This design was run with modified .lib files in place of the original ASAP7 PDK's. Gate delays, capacitances and power were changed (see the excerpt below), so these are not the results of the original ASAP7. The PDK's .lef, .gds and wire RC files are unchanged.

**src/rtl/miner_pkg.sv**
```systemverilog
// miner_pkg: shared FSM state type and record layout constants for the miner result write-back.
package miner_pkg;
    typedef enum logic [1:0] {IDLE, WR_BODY, WR_STATUS, DONE} state_t;
    localparam logic [7:0] STATUS_MAGIC = 8'hB1;
    localparam int         RECORD_WORDS = 10;
    localparam logic [3:0] STATUS_IDX   = 4'd0;
    localparam logic [3:0] NONCE_IDX    = 4'd1;
    localparam logic [3:0] HASH_IDX0    = 4'd2;
endpackage

```
**src/rtl/miner_result_master.sv**
```systemverilog
// miner_result_master: captures a mining result and writes a 10-word record to host memory over Avalon-MM,
// body words first and the status word last so a polling host never sees a partial record.
module miner_result_master
    import miner_pkg::*;
#(
    parameter int ADDRW      = 26,
    parameter int DATAW      = 32,
    parameter int HASH_WORDS = 8
) (
    input  logic                    clk,
    input  logic                    rst,
    input  logic                    result_valid,
    input  logic                    result_found,
    input  logic                    result_error,
    input  logic [31:0]             result_nonce,
    input  logic [32*HASH_WORDS-1:0] result_hash,
    input  logic [ADDRW-1:0]        base_addr,
    output logic                    busy,
    output logic                    done,
    output logic                    dropped,
    output logic [ADDRW-1:0]        master_address,
    output logic                    master_write,
    output logic [DATAW-1:0]        master_writedata,
    output logic [3:0]              master_byteenable,
    input  logic                    master_waitrequest
);
    localparam logic [3:0] LAST_IDX = 4'(RECORD_WORDS - 1);

    state_t                  state_q, state_d;
    logic [3:0]              idx_q, idx_d;
    logic [7:0]              seq_q, seq_d;
    logic [31:0]             nonce_q;
    logic [32*HASH_WORDS-1:0] hash_q;
    logic                    found_q, error_q, dropped_q, cap;
    logic [ADDRW-1:0]        base_q;
    logic [DATAW-1:0]        word;
    logic                    wr;

    always_ff @(posedge clk) begin
        if (rst) begin
            state_q   <= IDLE;
            idx_q     <= STATUS_IDX;
            seq_q     <= '0;
            nonce_q   <= '0;
            hash_q    <= '0;
            found_q   <= 1'b0;
            error_q   <= 1'b0;
            base_q    <= '0;
            dropped_q <= 1'b0;
        end else begin
            state_q   <= state_d;
            idx_q     <= idx_d;
            seq_q     <= seq_d;
            dropped_q <= result_valid && state_q != IDLE;
            if (cap) begin
                nonce_q <= result_nonce;
                hash_q  <= result_hash;
                found_q <= result_found;
                error_q <= result_error;
                base_q  <= base_addr;
            end
        end
    end

    always_comb begin
        state_d = state_q;
        idx_d   = idx_q;
        seq_d   = seq_q;
        cap     = 1'b0;
        case (state_q)
            IDLE: if (result_valid) begin
                cap     = 1'b1;
                idx_d   = NONCE_IDX;
                state_d = WR_BODY;
            end
            WR_BODY: if (!master_waitrequest) begin
                idx_d   = idx_q == LAST_IDX ? STATUS_IDX : idx_q + 4'd1;
                state_d = idx_q == LAST_IDX ? WR_STATUS : WR_BODY;
            end
            WR_STATUS: if (!master_waitrequest) begin
                seq_d   = seq_q + 8'd1;
                state_d = DONE;
            end
            default: state_d = IDLE;
        endcase
    end

    // Word select: hash words are stored most-significant first in the record
    always_comb begin
        word = '0;
        case (idx_q)
            STATUS_IDX: word = {STATUS_MAGIC, seq_q, 14'b0, error_q, found_q};
            NONCE_IDX:  word = nonce_q;
            default:
                for (int k = 0; k < HASH_WORDS; k++)
                    if (idx_q == 4'(int'(HASH_IDX0) + k)) word = hash_q[32*(HASH_WORDS-1-k) +: 32];
        endcase
    end

    assign wr                = state_q == WR_BODY || state_q == WR_STATUS;
    assign master_write      = wr;
    assign master_address    = wr ? (base_q & ~ADDRW'(3)) + ADDRW'({idx_q, 2'b00}) : '0;
    assign master_writedata  = wr ? word : '0;
    assign master_byteenable = wr ? 4'hF : 4'h0;
    assign busy              = state_q != IDLE;
    assign done              = state_q == DONE;
    assign dropped           = dropped_q;
endmodule

```
**config.mk**
```make
export PLATFORM = asap7
export DESIGN_NAME = miner_result_master
export DESIGN_NICKNAME = d
export VERILOG_FILES = /design/src/rtl/miner_pkg.sv /design/src/rtl/miner_result_master.sv
export SDC_FILE = /design/constraint.sdc
export NUM_CORES = 1
export LEC_CHECK = 0
export BC_NLDM_LIB_FILES = /design/modified/asap7sc7p5t_AO_RVT_FF_nldm_211120.lib /design/modified/asap7sc7p5t_INVBUF_RVT_FF_nldm_220122.lib /design/modified/asap7sc7p5t_OA_RVT_FF_nldm_211120.lib /design/modified/asap7sc7p5t_SIMPLE_RVT_FF_nldm_211120.lib /design/modified/asap7sc7p5t_SEQ_RVT_FF_nldm_220123.lib
export BUFFER_PORTS_ARGS = -buffer_cell BUFx2_ASAP7_75t_R
export CORE_MARGIN = 1.2
export CORE_UTILIZATION = 59
export CORNER = BC
export DETAILED_ROUTE_END_ITERATION = 7
export GPL_TIMING_DRIVEN = 0
export PLACE_DENSITY = 0.87
export RECOVER_POWER = 100
export SYNTH_ARGS = -nofsm -noshare
export SYNTH_HDL_FRONTEND = slang
export SYNTH_SLANG_ARGS = --single-unit
```
**constraint.sdc**
```tcl
# times in ps, capacitances in fF
create_clock -name clk -period 920 [get_ports clk]
set_input_delay 46 -clock clk [delete_from_list [all_inputs] [get_ports clk]]
set_output_delay 46 -clock clk [all_outputs]
set_load 1 [all_outputs]
```
**asap7_excerpts/config.mk**
```make
# From asap7/config.mk (excerpt)
# The design's config.mk overrides what is set with ?=.
export DONT_USE_CELLS          = *x1p*_ASAP7* *xp*_ASAP7*
export DONT_USE_CELLS          += SDF* ICG*
export MIN_ROUTING_LAYER       ?= M2
export MIN_CLK_ROUTING_LAYER   ?= M4
export MAX_ROUTING_LAYER       ?= M7
```
**asap7_excerpts/tech.lef**
```lef
# From asap7/lef/asap7_tech_1x_201209.lef (excerpt)
LAYER M1
  TYPE ROUTING ;
  DIRECTION VERTICAL ;
  PITCH 0.036 ;
  WIDTH 0.018 ;
END M1
LAYER M2
  TYPE ROUTING ;
  DIRECTION HORIZONTAL ;
  WIDTH 0.018 ;
  PITCH 0.045 0.036 ;
END M2
LAYER M3
  TYPE ROUTING ;
  DIRECTION VERTICAL ;
  PITCH 0.036 ;
  WIDTH 0.018 ;
END M3
LAYER M4
  TYPE ROUTING ;
  DIRECTION HORIZONTAL ;
  PITCH 0.048 ;
  WIDTH 0.024 ;
END M4
LAYER M5
  TYPE ROUTING ;
  DIRECTION VERTICAL ;
  PITCH 0.048 ;
  WIDTH 0.024 ;
END M5
LAYER M6
  TYPE ROUTING ;
  DIRECTION HORIZONTAL ;
  PITCH 0.064 ;
  WIDTH 0.032 ;
END M6
LAYER M7
  TYPE ROUTING ;
  DIRECTION VERTICAL ;
  PITCH 0.064 ;
  WIDTH 0.032 ;
  TYPE ROUTING ;
  DIRECTION VERTICAL ;
END M7
# From asap7/lef/asap7sc7p5t_28_R_1x_220121a.lef (excerpt)
SITE asap7sc7p5t
  CLASS CORE ;
  SIZE 0.054 BY 0.270 ;
END asap7sc7p5t
```
**asap7_excerpts/setRC.tcl**
```tcl
# From asap7/setRC.tcl (excerpt)
# kohm/um and fF/um, for estimates until the routed wires are extracted.
set_layer_rc -layer M2 -resistance 4.62311E-02 -capacitance 1.84542E-01
set_layer_rc -layer M3 -resistance 3.63251E-02 -capacitance 1.53955E-01
set_layer_rc -layer M4 -resistance 2.03083E-02 -capacitance 1.89434E-01
set_layer_rc -layer M5 -resistance 1.93005E-02 -capacitance 1.71593E-01
set_layer_rc -layer M6 -resistance 1.18619E-02 -capacitance 1.76146E-01
set_layer_rc -layer M7 -resistance 1.25311E-02 -capacitance 1.47030E-01
set_wire_rc -signal -resistance 3.23151E-02 -capacitance 1.73323E-01
set_wire_rc -clock -resistance 5.13971E-02 -capacitance 1.44549E-01
```
**asap7_excerpts/modified/cells.lib**
```liberty
/* Modified .lib (not the original ASAP7 values) */
/* An excerpt, not the whole library; the values are the modified ones that the flow read. Cells:
   for some kinds of gate, the type with the most total area after synthesis of the first run. It
   also covers part of the worst setup path after layout of the first run. Delay tables are given
   for some arcs of that path, cut to the rows and columns near its slews and loads. Of an arc's
   conditions, only those that set its delay on the path are kept. Further tables are examples, with
   their first few index points only. Units and nominal conditions, the same in each file, are given
   once. Everything else is left out. */
/* /design/modified/asap7sc7p5t_AO_RVT_FF_nldm_211120.lib (modified) */
library (asap7sc7p5t_AO_RVT_FF_nldm_211120) {
  delay_model : table_lookup;
  capacitive_load_unit (1,ff);
  leakage_power_unit : "1pW";
  time_unit : "1ps";
  voltage_unit : "1V";
  nom_voltage : 0.77;
  lu_table_template (delay_template_7x7_x1) {
    variable_1 : input_net_transition;
    variable_2 : total_output_net_capacitance;
  }
  cell (AOI21x1_ASAP7_75t_R) {
    area : 0.11664;
    leakage_power () {
      value : 54.131;
    }
    pin (Y) {
      direction : output;
      function : "(!A1 * !B) + (!A2 * !B)";
      timing () {
        related_pin : "A1";
        timing_sense : negative_unate;
        timing_type : combinational;
        cell_rise (delay_template_7x7_x1) {
          index_1 ("5, 10");
          index_2 ("0.36, 0.72, 1.44");
          values ( \
            "8.77317, 10.2964, 13.1988", \
            "10.1553, 11.8487, 14.8013" \
          );
        }
      }
    }
    pin (A1) {
      direction : input;
      capacitance : 1.1778;
    }
    pin (A2) {
      direction : input;
      capacitance : 1.03528;
    }
    pin (B) {
      direction : input;
      capacitance : 1.17954;
    }
  }
}
/* /design/modified/asap7sc7p5t_INVBUF_RVT_FF_nldm_220122.lib (modified) */
library (asap7sc7p5t_INVBUF_RVT_FF_nldm_211120) {
  lu_table_template (delay_template_7x7_x1) {
    variable_1 : input_net_transition;
    variable_2 : total_output_net_capacitance;
  }
  cell (BUFx2_ASAP7_75t_R) {
    area : 0.0729;
    leakage_power () {
      value : 80.8901;
    }
    pin (Y) {
      direction : output;
      function : "A";
      timing () {
        related_pin : "A";
        timing_sense : positive_unate;
        timing_type : combinational;
        cell_fall (delay_template_7x7_x1) {
          index_1 ("10, 20, 40");
          index_2 ("2.88, 5.76, 11.52");
          values ( \
            "16.9002, 20.6107, 27.4118", \
            "19.9718, 23.6849, 30.4447", \
            "24.758, 28.5978, 35.4463" \
          );
        }
      }
    }
    pin (A) {
      direction : input;
      capacitance : 0.507797;
    }
  }
  cell (INVx1_ASAP7_75t_R) {
    area : 0.04374;
    leakage_power () {
      value : 34.8993;
    }
    pin (Y) {
      direction : output;
      function : "!A";
      timing () {
        related_pin : "A";
        timing_sense : negative_unate;
        timing_type : combinational;
        cell_rise (delay_template_7x7_x1) {
          index_1 ("5, 10, 20");
          index_2 ("1.44, 2.88");
          values ( \
            "8.88193, 13.6732", \
            "10.9655, 15.7353", \
            "14.4433, 20.0929" \
          );
        }
      }
    }
    pin (A) {
      direction : input;
      capacitance : 0.622182;
    }
  }
}
/* /design/modified/asap7sc7p5t_OA_RVT_FF_nldm_211120.lib (modified) */
library (asap7sc7p5t_OA_RVT_FF_nldm_211120) {
  lu_table_template (delay_template_7x7_x1) {
    variable_1 : input_net_transition;
    variable_2 : total_output_net_capacitance;
  }
  power_lut_template (power_template_7x7_x1) {
    variable_1 : input_transition_time;
    variable_2 : total_output_net_capacitance;
  }
  cell (OA211x2_ASAP7_75t_R) {
    area : 0.11664;
    leakage_power () {
      value : 117.561;
    }
    pin (Y) {
      direction : output;
      function : "(A1 * B * C) + (A2 * B * C)";
      timing () {
        related_pin : "A1";
        timing_sense : positive_unate;
        timing_type : combinational;
        cell_rise (delay_template_7x7_x1) {
          index_1 ("5, 10, 20");
          index_2 ("1.44, 2.88, 5.76");
          values ( \
            "17.6167, 20.2416, 24.5769", \
            "18.9086, 21.4464, 25.8026", \
            "21.396, 23.9954, 28.3352" \
          );
        }
      }
      internal_power () {
        related_pin : "C";
        when : "(!A1 * A2 * B)";
        rise_power (power_template_7x7_x1) {
          index_1 ("5, 10, 20");
          index_2 ("1.44, 2.88");
          values ( \
            "0.157216, 0.161326", \
            "0.155758, 0.159729", \
            "0.153949, 0.157303" \
          );
        }
      }
    }
    pin (A1) {
      direction : input;
      capacitance : 0.481638;
    }
    pin (A2) {
      direction : input;
      capacitance : 0.507673;
    }
    pin (B) {
      direction : input;
      capacitance : 0.388945;
    }
    pin (C) {
      direction : input;
      capacitance : 0.398062;
    }
  }
}
/* /design/modified/asap7sc7p5t_SIMPLE_RVT_FF_nldm_211120.lib (modified) */
library (asap7sc7p5t_SIMPLE_RVT_FF_nldm_250407) {
  lu_table_template (delay_template_7x7) {
    variable_1 : input_net_transition;
    variable_2 : total_output_net_capacitance;
  }
  power_lut_template (power_template_7x7) {
    variable_1 : input_transition_time;
    variable_2 : total_output_net_capacitance;
  }
  cell (AND3x1_ASAP7_75t_R) {
    area : 0.08748;
    cell_leakage_power : 71.5754;
    leakage_power () {
      value : 71.5754;
    }
    pin (Y) {
      direction : output;
      function : "(A * B * C)";
      timing () {
        related_pin : "C";
        timing_sense : positive_unate;
        timing_type : combinational;
        cell_rise (delay_template_7x7) {
          index_1 ("10, 20, 40, 80");
          index_2 ("0.72, 1.44");
          values ( \
            "24.2134, 27.7498", \
            "25.8435, 29.3918", \
            "28.1924, 31.8398", \
            "31.8301, 35.5727" \
          );
        }
      }
    }
    pin (A) {
      direction : input;
      capacitance : 0.653322;
    }
    pin (B) {
      direction : input;
      capacitance : 0.612447;
    }
    pin (C) {
      direction : input;
      capacitance : 0.645417;
    }
  }
  cell (FAx1_ASAP7_75t_R) {
    area : 0.20412;
    pin (CON) {
      direction : output;
      function : "(!A * !B) + (!A * !CI) + (!B * !CI)";
      timing () {
        related_pin : "CI";
        timing_sense : negative_unate;
        timing_type : combinational;
        when : "(A * !B)";
        cell_fall (delay_template_7x7) {
          index_1 ("20, 40, 80");
          index_2 ("1.44, 2.88");
          values ( \
            "26.0933, 34.5446", \
            "33.0269, 42.9604", \
            "41.7573, 54.8487" \
          );
        }
      }
    }
    pin (SN) {
      direction : output;
      function : "(A * B * !CI) + (A * !B * CI) + (!A * B * CI) + (!A * !B * !CI)";
    }
    pin (A) {
      direction : input;
      capacitance : 2.24761;
    }
    pin (B) {
      direction : input;
      capacitance : 2.46618;
    }
    pin (CI) {
      direction : input;
      capacitance : 1.81642;
    }
  }
  cell (MAJx2_ASAP7_75t_R) {
    area : 0.13122;
    cell_leakage_power : 84.7251;
    leakage_power () {
      value : 84.7251;
    }
    pin (Y) {
      direction : output;
      function : "(A * B) + (A * C) + (B * C)";
    }
    pin (A) {
      direction : input;
      capacitance : 0.726098;
    }
    pin (B) {
      direction : input;
      capacitance : 1.37577;
    }
    pin (C) {
      direction : input;
      capacitance : 1.18477;
    }
  }
  cell (NAND2x1_ASAP7_75t_R) {
    area : 0.08748;
    cell_leakage_power : 59.1485;
    leakage_power () {
      value : 59.1485;
    }
    pin (Y) {
      direction : output;
      function : "(!A) + (!B)";
      timing () {
        related_pin : "B";
        timing_sense : negative_unate;
        timing_type : combinational;
        cell_rise (delay_template_7x7) {
          index_1 ("20, 40");
          index_2 ("0.72, 1.44, 2.88");
          values ( \
            "16.5762, 21.186, 28.4869", \
            "21.994, 28.0335, 37.6182" \
          );
        }
      }
      internal_power () {
        related_pin : "B";
        rise_power (power_template_7x7) {
          index_1 ("5, 10");
          index_2 ("0.72, 1.44");
          values ( \
            "0.178704, 0.195382", \
            "0.162989, 0.177458" \
          );
        }
      }
    }
    pin (A) {
      direction : input;
      capacitance : 0.949502;
    }
    pin (B) {
      direction : input;
      capacitance : 0.950884;
    }
  }
  cell (NOR2x1_ASAP7_75t_R) {
    area : 0.08748;
    cell_leakage_power : 26.6063;
    leakage_power () {
      value : 26.6063;
    }
    pin (Y) {
      direction : output;
      function : "(!A * !B)";
      timing () {
        related_pin : "A";
        timing_sense : negative_unate;
        timing_type : combinational;
        cell_rise (delay_template_7x7) {
          index_1 ("5, 10");
          index_2 ("0.72, 1.44");
          values ( \
            "9.74749, 12.4614", \
            "11.4984, 14.2988" \
          );
        }
      }
    }
    pin (A) {
      direction : input;
      capacitance : 0.936918;
    }
    pin (B) {
      direction : input;
      capacitance : 0.949603;
    }
  }
  cell (OR2x2_ASAP7_75t_R) {
    area : 0.08748;
    pin (Y) {
      direction : output;
      function : "(A) + (B)";
      timing () {
        related_pin : "A";
        timing_sense : positive_unate;
        timing_type : combinational;
        cell_fall (delay_template_7x7) {
          index_1 ("10, 20");
          index_2 ("1.44, 2.88");
          values ( \
            "26.7092, 30.3918", \
            "30.0615, 33.7456" \
          );
        }
      }
    }
    pin (A) {
      direction : input;
      capacitance : 0.602825;
    }
    pin (B) {
      direction : input;
      capacitance : 0.600644;
    }
  }
  cell (OR3x1_ASAP7_75t_R) {
    area : 0.08748;
    cell_leakage_power : 37.8595;
    leakage_power () {
      value : 37.8595;
    }
    pin (Y) {
      direction : output;
      function : "(A) + (B) + (C)";
    }
    pin (A) {
      direction : input;
      capacitance : 0.68638;
    }
    pin (B) {
      direction : input;
      capacitance : 0.643846;
    }
    pin (C) {
      direction : input;
      capacitance : 0.678581;
    }
  }
  cell (TIELOx1_ASAP7_75t_R) {
    area : 0.04374;
    cell_leakage_power : 0.901114;
    leakage_power () {
      value : 0.901114;
    }
    pin (L) {
      direction : output;
      function : "0";
    }
  }
  cell (XOR2x2_ASAP7_75t_R) {
    area : 0.16038;
    cell_leakage_power : 138.794;
    leakage_power () {
      value : 138.794;
    }
    pin (Y) {
      direction : output;
      function : "(A * !B) + (!A * B)";
      timing () {
        related_pin : "A";
        timing_sense : non_unate;
        timing_type : combinational;
        cell_rise (delay_template_7x7) {
          index_1 ("5, 10");
          index_2 ("1.44, 2.88, 5.76");
          values ( \
            "23.9403, 26.6197, 31.1807", \
            "25.461, 28.1447, 32.7048" \
          );
        }
      }
    }
    pin (A) {
      direction : input;
      capacitance : 1.05558;
    }
    pin (B) {
      direction : input;
      capacitance : 1.14664;
    }
  }
}
/* /design/modified/asap7sc7p5t_SEQ_RVT_FF_nldm_220123.lib (modified) */
library (asap7sc7p5t_SEQ_RVT_FF_nldm_220123) {
  lu_table_template (delay_template_7x7) {
    variable_1 : input_net_transition;
    variable_2 : total_output_net_capacitance;
  }
  power_lut_template (passive_power_template_7x1) {
    variable_1 : input_transition_time;
  }
  cell (DFFHQNx1_ASAP7_75t_R) {
    area : 0.2916;
    leakage_power () {
      value : 156.726;
    }
    pin (QN) {
      direction : output;
      function : "IQN";
      timing () {
        related_pin : "CLK";
        timing_sense : non_unate;
        timing_type : rising_edge;
        cell_fall (delay_template_7x7) {
          index_1 ("10, 20");
          index_2 ("0.72, 1.44, 2.88");
          values ( \
            "33.746, 37.3171, 43.095", \
            "36.461, 40.0331, 45.8049" \
          );
        }
      }
    }
    pin (CLK) {
      direction : input;
      capacitance : 0.54811;
      internal_power () {
        when : "(!D * !QN)";
        fall_power (passive_power_template_7x1) {
          index_1 ("5, 10");
          values ( \
            "0.576651, 0.571996" \
          );
        }
      }
    }
    pin (D) {
      direction : input;
      capacitance : 0.652417;
    }
    ff (IQN,IQNN) {
      clocked_on : "CLK";
      next_state : "!D";
    }
  }
}
```
Results with the modified .lib:
The excerpt's cells in the synthesized netlist of the first run.
Instances and area: DFFHQNx1 (number 329, total area 95.936 µm²); OA211x2 (number 329, total area 38.375 µm²); NAND2x1 (number 327, total area 28.606 µm²); BUFx2 (number 154, total area 11.227 µm²); AND3x1 (number 28, total area 2.449 µm²); OR3x1 (number 25, total area 2.187 µm²); AOI21x1 (number 18, total area 2.100 µm²); NOR2x1 (number 22, total area 1.925 µm²); OR2x2 (number 17, total area 1.487 µm²); XOR2x2 (number 9, total area 1.443 µm²); INVx1 (number 21, total area 0.919 µm²); MAJx2 (number 4, total area 0.525 µm²); FAx1 (number 1, total area 0.204 µm²); TIELOx1 (number 1, total area 0.044 µm²); other types (21) (number 218, total area 29.233 µm²); total (number 1503, total area 216.659 µm²).

Worst setup path after layout of the first run, arc by arc. With extracted wires. A load is pins plus wire; the timer also models wire resistance, so a delay can differ from the table's value at that load.

Kind: register to output. Clock arrival at the launching flip-flop: 68.5 ps.

Arcs: DFFHQNx1 (arc CLK -> QN, transitions rise -> fall, input wire delay 0.0 ps, input transition 11.1 ps, load capacitance 0.57 fF, cell delay 33.3 ps); BUFx2 (arc A -> Y, transitions fall -> fall, input wire delay 0.0 ps, input transition 11.7 ps, load capacitance 5.53 fF, cell delay 20.6 ps); OR2x2 (arc A -> Y, transitions fall -> fall, input wire delay 0.3 ps, input transition 17.3 ps, load capacitance 2.21 fF, cell delay 31.1 ps); INVx1 (arc A -> Y, transitions fall -> rise, input wire delay 0.2 ps, input transition 15.9 ps, load capacitance 2.02 fF, cell delay 15.0 ps); FAx1 (arc CI -> CON, transitions rise -> fall, input wire delay 0.2 ps, input transition 20.2 ps, load capacitance 2.56 fF, cell delay 32.6 ps); MAJx2 (arc C -> Y, transitions fall -> fall, input wire delay 0.4 ps, input transition 52.4 ps, load capacitance 1.30 fF, cell delay 40.5 ps); MAJx2 (arc C -> Y, transitions fall -> fall, input wire delay 0.1 ps, input transition 12.7 ps, load capacitance 4.70 fF, cell delay 37.3 ps); BUFx2 (arc A -> Y, transitions fall -> fall, input wire delay 0.3 ps, input transition 26.1 ps, load capacitance 8.62 fF, cell delay 28.1 ps); OR4x1 (arc D -> Y, transitions fall -> fall, input wire delay 0.7 ps, input transition 25.7 ps, load capacitance 1.91 fF, cell delay 49.3 ps); NAND2x1 (arc B -> Y, transitions fall -> rise, input wire delay 0.2 ps, input transition 25.2 ps, load capacitance 0.77 fF, cell delay 18.3 ps); AND3x1 (arc C -> Y, transitions rise -> rise, input wire delay 0.1 ps, input transition 24.0 ps, load capacitance 0.75 fF, cell delay 26.4 ps); BUFx2 (arc A -> Y, transitions rise -> rise, input wire delay 0.1 ps, input transition 13.8 ps, load capacitance 1.17 fF, cell delay 14.6 ps).

Data arrival time: 418.3 ps. Data required time: 874.0 ps. Setup slack: 455.7 ps.

Results with the modified .lib:
==> impl_summary.txt, run 1 <==
----------------------------------------------------
[Power and ir drop]
  VDD IR-drop max ... approximately 1.3 mV
  Static Leak ... around 170 nW
  Total power density per cell area ... 3930 nW/um2
  Power consumption ... between 0.001 and 0.0015 W

[Setup path]
  Setup slack of the most critical reg-to-reg path ... around 650 ps
  CP max stage delay ... approximately 49 ps
  Critical path capture point ... master_address[9]
  Critical Path Start Type ... flip-flop
  R2r worst-path depth ... 6
  Critical path arrival ... between 400 and 500 ps
  Crit path cell chain ... BUFx2 > OR2x2 > INVx1 > FAx1 > MAJx2 > MAJx2 > BUFx2 > OR4x1 > NAND2x1 > AND3x1 > BUFx2
  Crit. path cell count ... 11
  CP max-delay cell ... OR4x1_ASAP7_75t_R
  Worst Path Max Fanout ... 10
  Capture point of the worst reg-to-reg path ... seq_q[7]$_SDFFE_PP0P_
  Startpoint of the worst setup timing path ... idx_q[0]$_SDFFE_PP0P_
  Worst R2R Start ... state_q[1]$_SDFFE_PP0P_
  Data required time at the worst endpoint ... about 870 ps
  Setup CP Type ... reg -> out
  Family with the most delay on the worst path ... simple AND/OR/NAND/NOR gates
  Most common cell on crit path ... BUFx2_ASAP7_75t_R
  Kind of end point of the critical path ... primary output
  Buf+Inv Stages, Crit Path ... 4

[Timing]
  Final number of hold-violating endpoints ... 0
  Fraction of the cycle the final worst path needs ... 50.5%
  Fin Clk Skew ... roughly 2.5 ps
  Max-slew violation count ... 0
  Actual transition at the worst max-transition pin ... 115 ps
  Setup repair after global routing missed its margin ... no
  Tightest slew margin relative to the limit ... ~64%
  Final-layout setup total negative slack ... 0 ps
  FMAX ... about 2.2 GHz
  Setup-violating endpoint count in the final report ... 0
  Shortest clock period the worst path allows after layout ... around 460 ps

[Logic synthesis]
  Mapped cell area ... ~220 um2
  Synthesized instance count ... 1,503
  Yosys synthesis warning count ... 1
  Synth area leaders ... DFFHQNx1_ASAP7_75t_R (44%), OA211x2_ASAP7_75t_R (18%), NAND2x1_ASAP7_75t_R (13%), OA22x2_ASAP7_75t_R (6.1%), BUFx2_ASAP7_75t_R (5.2%)
  Sequential-to-total area share from yosys stat ... ~44%
  Register bit total from synthesis ... 329
  Cell taking the most area after synthesis ... DFFHQNx1_ASAP7_75t_R
  Mapped Avg Cell Area ... approximately 0.14 um2
  Post-synth top area share ... 44.3%
  Number of unique standard cell types used by synthesis ... 35

[Floorplan]
  Boundary pin count ... ~390
  Overall die height ... 21.6 um
  Initial standard-cell utilization of the core ... about 60%
  Number of standard-cell rows in the floorplan ... 70
  Horizontal die dimension ... around 22 um
  Area of the die ... 465 um2
  Area inside the core boundary ... about 360 um2

[Clock network]
  Worst-Skew Late Latency ... between 60 and 70 ps
  Clock tree from TritonCTS ... done
  Clk buf depth ... 3
  Number of clock buffers inserted by TritonCTS ... 42
  Clock-pin transition on the worst setup and hold timing paths ... between 10 and 15 ps
  H-tree levels ... 2
  Root cell of the clock tree ... BUFx4_ASAP7_75t_R
  Clk sink count ... around 330

[GRT]
  M3 Usage GRT ... 37.8%
  Most used routing layer ... M2
  Global-route wire length before repair ... between 10,000 and 15,000 um
  Total overflow reported by the global router ... 0
  M2 Resource Use GR ... 40.4%
  Vias in the first global route ... 18,300
  GRT Total Usage ... a little under a fifth
  M4 Track Usage GR ... 7.38%
  Pin count of the biggest net entering global routing ... 15

[Detailed routing]
  Number of vias per cell ... 8.32
  Remaining DRCs ... 0
  Number of DRC markers in iteration 0 ... roughly 500
  DR pass1 iterations ... 4
  Wire per inst ... roughly 3.1 um
  Routed wire length ... 7640 um
  Routed Antenna Nets ... 0
  Via total after detailed routing ... about 20,000

[Final layout]
  Core Util, Final ... around four fifths
  Number of filler instances in the final layout ... about 1,500
  Multi-input gate area ... roughly 110 um2
  Most frequent standard cell in the layout excluding fill and tap cells ... BUFx2_ASAP7_75t_R
  Count of nets after finishing ... ~2,600
  Antenna cell count ... 0
  Register cell area after layout ... 95.9 um2
  Share of cells above drive strength 1 ... 63.2%
  Area added between synthesis and finish ... 30.9%
  Commonest cells after routing, fill and taps aside ... BUFx2_ASAP7_75t_R (879), OA211x2_ASAP7_75t_R (329), DFFHQNx1_ASAP7_75t_R (329)
  Post-Layout Cell Count ... about 2,400

[Job]
  Reported max-cap violation count ... 0

[Worst hold path]
  Hold Crit Class ... in -> reg
  Hold path startpoint ... result_hash[191]

[Place]
  Number of cells in the design after placement ... approximately 2,000
  PortBufs ... around 380
  Routability congestion estimate from global placement ... about 0.62
  HPWL after DPL ... 5280 um

[Run status]
  Status ... finished clean

----------------------------------------------------
[stage by stage]
step / worst slack, ps / cell area, um2 / hold WS (ps)
2_1_floorplan: 561 / 217 / 46.4
3_3_place_gp: 536 / 248 / 48.3
3_5_place_dp: 529 / 248 / 48.7
4_1_cts: 456 / 282 / 1.08
5_1_grt: 442 / 284 / 0.0117
6_report: 456 / 284 / 3.39
[sequential cells by signal, summed over array words and instances, names as in the netlist]
register and cells:
hash_q 256, nonce_q 32, base_q 24, seq_q 8, idx_q 4, state_q 2, dropped 1, error_q 1
found_q 1
[cell usage after synthesis (all sizes together)]
cell type	count
AO33	1
OAI22	12
AOI21	18
AO21	7
AOI211	2
DFFHQN	329
OR4	12
OR2	17
AO221	3
OA31	1
MAJ	4
OA22	91
AND2	14
OA222	21
OA211	329
AND4	17
XNOR2	7
OAI21	9
XOR2	9
NAND3	1
INV	21
BUF	156
AND3	28
TIELO	1
OA21	9
OR5	7
NOR2	22
FA	1
OR3	26
NAND2	327
AO22	1
[report_power, final]
part           switching [W]  internal [W]
combinational       0.000101     0.0000965
sequential         0.0000329      0.000468
clock               0.000202      0.000214
[per-layer routing]
| metal | vias to the layer above | share of wire [%] | routed length, um |
|---|---|---|---|
| M7 | - | 0 | 0 |
| M6 | 0 | 0 | 0 |
| M5 | 4 | 5.9 | 449 |
| M4 | 404 | 18 | 1390 |
| M3 | 2296 | 47 | 3560 |
| M2 | 10600 | 29 | 2240 |
| M1 | 7039 | - | - |
[cells by family (layout without fill, tap and decap cells)]
logic type / Yosys count / after routing / synth area share, %
flip-flops: 329 / 329 / 44.3
other: 1 / 2 / 0.0202
AO/OA/AOI/OAI: 504 / 504 / 29.1
buffers and inverters: 177 / 971 / 5.71
AND/OR/NAND/NOR: 471 / 471 / 19.4
adder cells (fa/ha/maj): 5 / 5 / 0.336
XOR/XNOR: 16 / 16 / 1.18
[area by class of cell]
type,instances,area share [%]
clock buffer,69,3.57
sequential,329,33.8
multi-input combinational,996,38.1
inverter,21,0.324
tap,140,1.44
timing repair buffer,724,18.6
clock inverter,1,0.0308
buffer,156,4.03
tie,2,0.0308
[worst min path at each step]
| stage | to | depth (start not counted) |
|---|---|---|
| global route | hash_q[70]$_SDFFE_PP0P_ | 3 |
| global placement | seq_q[4]$_SDFFE_PP0P_ | 1 |
| floorplan | seq_q[4]$_SDFFE_PP0P_ | 1 |
| detailed placement | seq_q[4]$_SDFFE_PP0P_ | 1 |
| finish | hash_q[191]$_SDFFE_PP0P_ | 3 |
| CTS | hash_q[70]$_SDFFE_PP0P_ | 3 |
[worst reg2reg max path, stage delays in order (launching register included)]
cell,delay (ps)
DFFHQNx1_ASAP7_75t_R,33
BUFx2_ASAP7_75t_R,22
OR3x1_ASAP7_75t_R,39
OR5x1_ASAP7_75t_R,73
OR4x1_ASAP7_75t_R,54
XNOR2x2_ASAP7_75t_R,25
AND2x2_ASAP7_75t_R,19
[repair_timing]
item,4_1_cts,5_1_grt
hold buffers,316,29
gates resized for setup,0,0
hold endpoints to repair,318,29
setup buffers,0,0
Power figures use the tool's default switching activity.
==> run 2, diff against run 1 <==
- ABC_AREA: not set -> 1
- CORE_UTILIZATION: 59 -> 51
- PLACE_DENSITY: 0.87 -> 0.79
- clock period: 920 -> 396 ps (I/O delays scaled with it)
Results with the modified .lib:
==> impl_summary.txt, run 2 <==
----------------------------------------------------
[Worst hold path]
  Hold path startpoint ... result_hash[198] (was result_hash[191])
  Cell count of the worst hold path ... 5 (was 3)
  Hold Crit Class ... in -> reg (unchanged)
  End of the worst hold path ... hash_q[198]$_SDFFE_PP0P_ (was hash_q[191]$_SDFFE_PP0P_)

[Power and ir drop]
  Switching part of the total power ... 33.0% (was 30.1%)
  VDD IR-drop max ... 5.10 mV (was 1.26 mV)
  Internal ... 0.00191 W (was 0.000779 W)
  Total power density per cell area ... 7930 nW/um2 (was 3930 nW/um2)
  Clock network fraction of design power ... 32.8% (was 37.3%)
  Power consumption ... 0.00284 W (was 0.00112 W)
  Combinational Power Share ... 26.8% (was 17.8%)
  Static Leak ... 219 nW (was 174 nW)
  Reported net switching power ... 0.000939 W (was 0.000336 W)
  Sequential share of power ... 40.4% (was 44.9%)

[Clock network]
  H-tree levels ... 1 (was 2)
  Number of clock buffers inserted by TritonCTS ... 20 (was 42)
  Clock-pin transition on the worst setup and hold timing paths ... 18 ps (was 12 ps)
  Root cell of the clock tree ... BUFx8_ASAP7_75t_R (was BUFx4_ASAP7_75t_R)
  Clock tree from TritonCTS ... done (unchanged)
  Worst-Skew Late Latency ... 68 ps (was 69 ps)
  Clk buf depth ... 3 (unchanged)
  Clk sink count ... 329 (unchanged)

[Detailed routing]
  Remaining DRCs ... 0 (unchanged)
  M3 Routed Length ... 4660 um (was 3560 um)
  Total routed wire length on the M2 layer ... 2700 um (was 2240 um)
  Via total after detailed routing ... 25,800 (was 20,300)
  Routed Antenna Nets ... 0 (unchanged)
  Wire per inst ... 2.62 um (was 3.13 um)
  Number of DRC markers in iteration 0 ... 487 (was 504)
  Number of vias per cell ... 7.22 (was 8.32)
  Routed wire length ... 9370 um (was 7640 um)
  M4 routed WL ... 1480 um (was 1390 um)
  DR pass1 iterations ... 4 (unchanged)

[Logic synthesis]
  Post-synth top area share ... 40.0% (was 44.3%)
  Main flop type after synthesis ... DFFHQNx1_ASAP7_75t_R (unchanged)
  Sequential-to-total area share from yosys stat ... 40.0% (was 44.3%)
  Register bit total from synthesis ... 329 (unchanged)
  Number of unique standard cell types used by synthesis ... 43 (was 35)
  Yosys synthesis warning count ... 1 (unchanged)
  Synth area leaders ... DFFHQNx1_ASAP7_75t_R (40%), OA21x2_ASAP7_75t_R (21%), NAND2x1_ASAP7_75t_R (6.6%), INVx1_ASAP7_75t_R (5.9%), BUFx2_ASAP7_75t_R (4.2%) (was DFFHQNx1_ASAP7_75t_R (44%), OA211x2_ASAP7_75t_R (18%), NAND2x1_ASAP7_75t_R (13%), OA22x2_ASAP7_75t_R (6.1%), BUFx2_ASAP7_75t_R (5.2%))
  Share of flip-flops with an asynchronous set or reset after synthesis ... 0% (unchanged)
  Cell taking the most area after synthesis ... DFFHQNx1_ASAP7_75t_R (unchanged)
  Most frequent cells after synthesis ... OA21x2_ASAP7_75t_R (491), DFFHQNx1_ASAP7_75t_R (329), INVx1_ASAP7_75t_R (322) (was DFFHQNx1_ASAP7_75t_R (329), OA211x2_ASAP7_75t_R (329), NAND2x1_ASAP7_75t_R (327))
  Mapped Avg Cell Area ... 0.124 um2 (was 0.144 um2)
  Synthesized instance count ... 1,931 (was 1,503)
  Most used standard cell by instance count after synthesis ... OA21x2_ASAP7_75t_R
  Mapped cell area ... 240 um2 (was 217 um2)

[Floorplan]
  Horizontal die dimension ... 24.1 um (was 21.6 um)
  Overall die height ... 24.1 um (was 21.6 um)
  Boundary pin count ... 386 (unchanged)
  Number of standard-cell rows in the floorplan ... 79 (was 70)
  Initial standard-cell utilization of the core ... 52.0% (was 60.0%)
  Area of the die ... 580 um2 (was 465 um2)
  Area inside the core boundary ... 461 um2 (was 361 um2)

[Final layout]
  Antenna cell count ... 0 (unchanged)
  Core Util, Final ... 77.9% (was 78.5%)
  Commonest cells after routing, fill and taps aside ... BUFx2_ASAP7_75t_R (1,571), OA21x2_ASAP7_75t_R (491), DFFHQNx1_ASAP7_75t_R (327) (was BUFx2_ASAP7_75t_R (879), OA211x2_ASAP7_75t_R (329), DFFHQNx1_ASAP7_75t_R (329))
  Most frequent standard cell in the layout excluding fill and tap cells ... BUFx2_ASAP7_75t_R (unchanged)
  Biggest regs ... hash_q (256), nonce_q (32), base_q (24) (unchanged)
  Register ranked first by flip-flop count ... hash_q (unchanged)
  Area added between synthesis and finish ... 49.8% (was 30.9%)
  Count of nets after finishing ... 3,727 (was 2,593)
  Share of cells above drive strength 1 ... 66.2% (was 63.2%)
  Post-Layout Cell Count ... 3,578 (was 2,438)
  Number of flip-flops under the largest register name ... 256 (unchanged)

[Place]
  Number of cells in the design after placement ... 2,470 (was 2,023)
  PortBufs ... 380 (was 379)
  Routability congestion estimate from global placement ... 0.650 (was 0.621)
  HPWL after DPL ... 6070 um (was 5280 um)

[GRT]
  Pin count of the biggest net entering global routing ... 24 (was 15)
  GRT Total Usage ... 16.1% (was 18.7%)
  Total overflow reported by the global router ... 0 (unchanged)
  Global-route wire length before repair ... 11,600 um (was 10,700 um)
  Vias in the first global route ... 20,300 (was 18,300)

[Timing]
  Fin Clk Skew ... 8.27 ps (was 2.50 ps)
  Actual transition at the worst max-transition pin ... 106 ps (was 115 ps)
  Fraction of the cycle the final worst path needs ... around 100%
  Final number of hold-violating endpoints ... 5 (was 0)
  Max-slew violation count ... 0 (unchanged)
  Final-layout setup total negative slack ... 0 ps (unchanged)
  Worst Hold Margin ... -0.515 ps (was 3.39 ps)
  FMAX ... roughly 2.5 GHz
  Setup repair after global routing missed its margin ... yes (was no)
  Shortest clock period the worst path allows after layout ... about 400 ps
  Tightest slew margin relative to the limit ... 67.0% (was 64.1%)
  Setup-violating endpoint count in the final report ... 0 (unchanged)

[Setup path]
  Setup slack of the most critical reg-to-reg path ... 94 ps (was 647 ps)
  Critical path arrival ... 375 ps (was 418 ps)
  Kind of end point of the critical path ... primary output (unchanged)
  Capture point of the worst reg-to-reg path ... seq_q[5]$_SDFFE_PP0P_ (was seq_q[7]$_SDFFE_PP0P_)
  Most common cell on crit path ... INVx1_ASAP7_75t_R (was BUFx2_ASAP7_75t_R)
  Worst R2R Start ... state_q[0]$_SDFFE_PP0P_ (was state_q[1]$_SDFFE_PP0P_)
  Critical Path Start Type ... flip-flop (unchanged)
  Worst Path Max Fanout ... 10 (unchanged)
  CP max-delay cell ... DFFHQNx1_ASAP7_75t_R (was OR4x1_ASAP7_75t_R)
  Crit path cell chain ... BUFx3 > BUFx3 > NOR2x1 > NAND2x2 > INVx1 > BUFx2 > NAND2x1 > NAND2x1 > AOI221x1 > INVx1 > OAI21x1 > INVx1 > BUFx2 (was BUFx2 > OR2x2 > INVx1 > FAx1 > MAJx2 > MAJx2 > BUFx2 > OR4x1 > NAND2x1 > AND3x1 > BUFx2)
  R2r worst-path depth ... 10 (was 6)
  CP max stage delay ... 43 ps (was 49 ps)
  Data required time at the worst endpoint ... 376 ps (was 874 ps)
  Setup CP Type ... reg -> out (unchanged)

[Run status]
  Violated checks ... hold timing
  Status ... finished, violations left (was finished clean)

[Job]
  Reported max-cap violation count ... 0 (unchanged)

----------------------------------------------------
==> run 2: changes by cell type in the layout (fill, tap and decap cells not counted), sizes merged, moves of 25 or more <==
cell / before / now
NOR2: 22 / 68
OA22: 91 / 11
OAI21: 9 / 79
BUF: 949 / 1631
OA211: 329 / 82
OR3: 26 / 1
INV: 22 / 336
OA21: 9 / 491
NAND2: 327 / 184
==> run 2: logic make-up after synthesis <==
group / after synthesis / synth area share (%)
compound gates: 779 / 35.7
buf+inv: 479 / 10.8
simple gates: 338 / 13.1
flops: 329 / 40.0
xor+xnor: 4 / 0.274
fa+ha+maj: 1 / 0.0852
other cells: 1 / 0.0183
==> run 2: worst max-delay path by stage <==
stage	slack, ps	from	depth (start not counted)	endpoint
2_1_floorplan	70	idx_q[0]$_SDFFE_PP0P_	13	master_address[19]
3_3_place_gp	39	idx_q[0]$_SDFFE_PP0P_	14	master_address[19]
3_5_place_dp	33	idx_q[0]$_SDFFE_PP0P_	14	master_address[19]
4_1_cts	0.8	idx_q[1]$_SDFFE_PP0P_	13	master_address[19]
5_1_grt	-6	idx_q[0]$_SDFFE_PP0P_	14	master_address[19]
6_report	1	idx_q[0]$_SDFFE_PP0P_	13	master_writedata[0]
==> run 2: repair_timing <==
item	4_1_cts	5_1_grt
endpoints found under the setup margin	3	16
gates resized for setup	3	8
pin swaps	6	5
setup buffers	4	12
hold buffers	504	552
endpoints found under the hold margin	318	234
==> run 2: critical path: cells and delay by family, from the launching register on <==
| family | cells | cell delay, ps |
|---|---|---|
| compound gates | 2 | 32 |
| flops | 1 | 43 |
| buf+inv | 7 | 124 |
| simple gates | 4 | 104 |
==> run 2: power by group through the flow <==
stage | Clock, W | Combinational, W | Sequential, W
4_1_cts | 0.000908 | 0.000613 | 0.00115
6_report | 0.000933 | 0.000762 | 0.00115
5_1_grt | 0.000948 | 0.000783 | 0.00115
3_3_place_gp | 0 | 0.000498 | 0.00118
3_5_place_dp | 0 | 0.000504 | 0.00118
2_1_floorplan | 0 | 0.000367 | 0.00117
==> run 2: per-layer routing <==
metal / track usage (%) / part of all wire [%]
M2: 34.8 / 29
M3: 33.6 / 50
M4: 5.59 / 16
M5: 4.08 / 5.6
M6: 0 / 0
M7: 0 / 0
==> run 2: final cells by class <==
| type | count | area [um2] |
|---|---|---|
| Buffer | 151 | 11.4 |
| Clock buffer | 28 | 7.58 |
| Clock inverter | 8 | 0.773 |
| Fill cell | 1841 | 102 |
| Inverter | 328 | 14.5 |
| Multi-Input combinational cell | 1122 | 118 |
| Sequential cell | 329 | 96.0 |
| Tap cell | 158 | 4.61 |
| Tie cell | 2 | 0.0875 |
| Timing Repair Buffer | 1452 | 106 |
==> run 2: stage by stage <==
stage / setup slack, ps / cell area, um2
floorplan: 70.2 / 240
CTS: 0.789 / 318
global route: -6.45 / 359
detailed placement: 33.2 / 272
global placement: 39.4 / 272
finish: 1.29 / 359
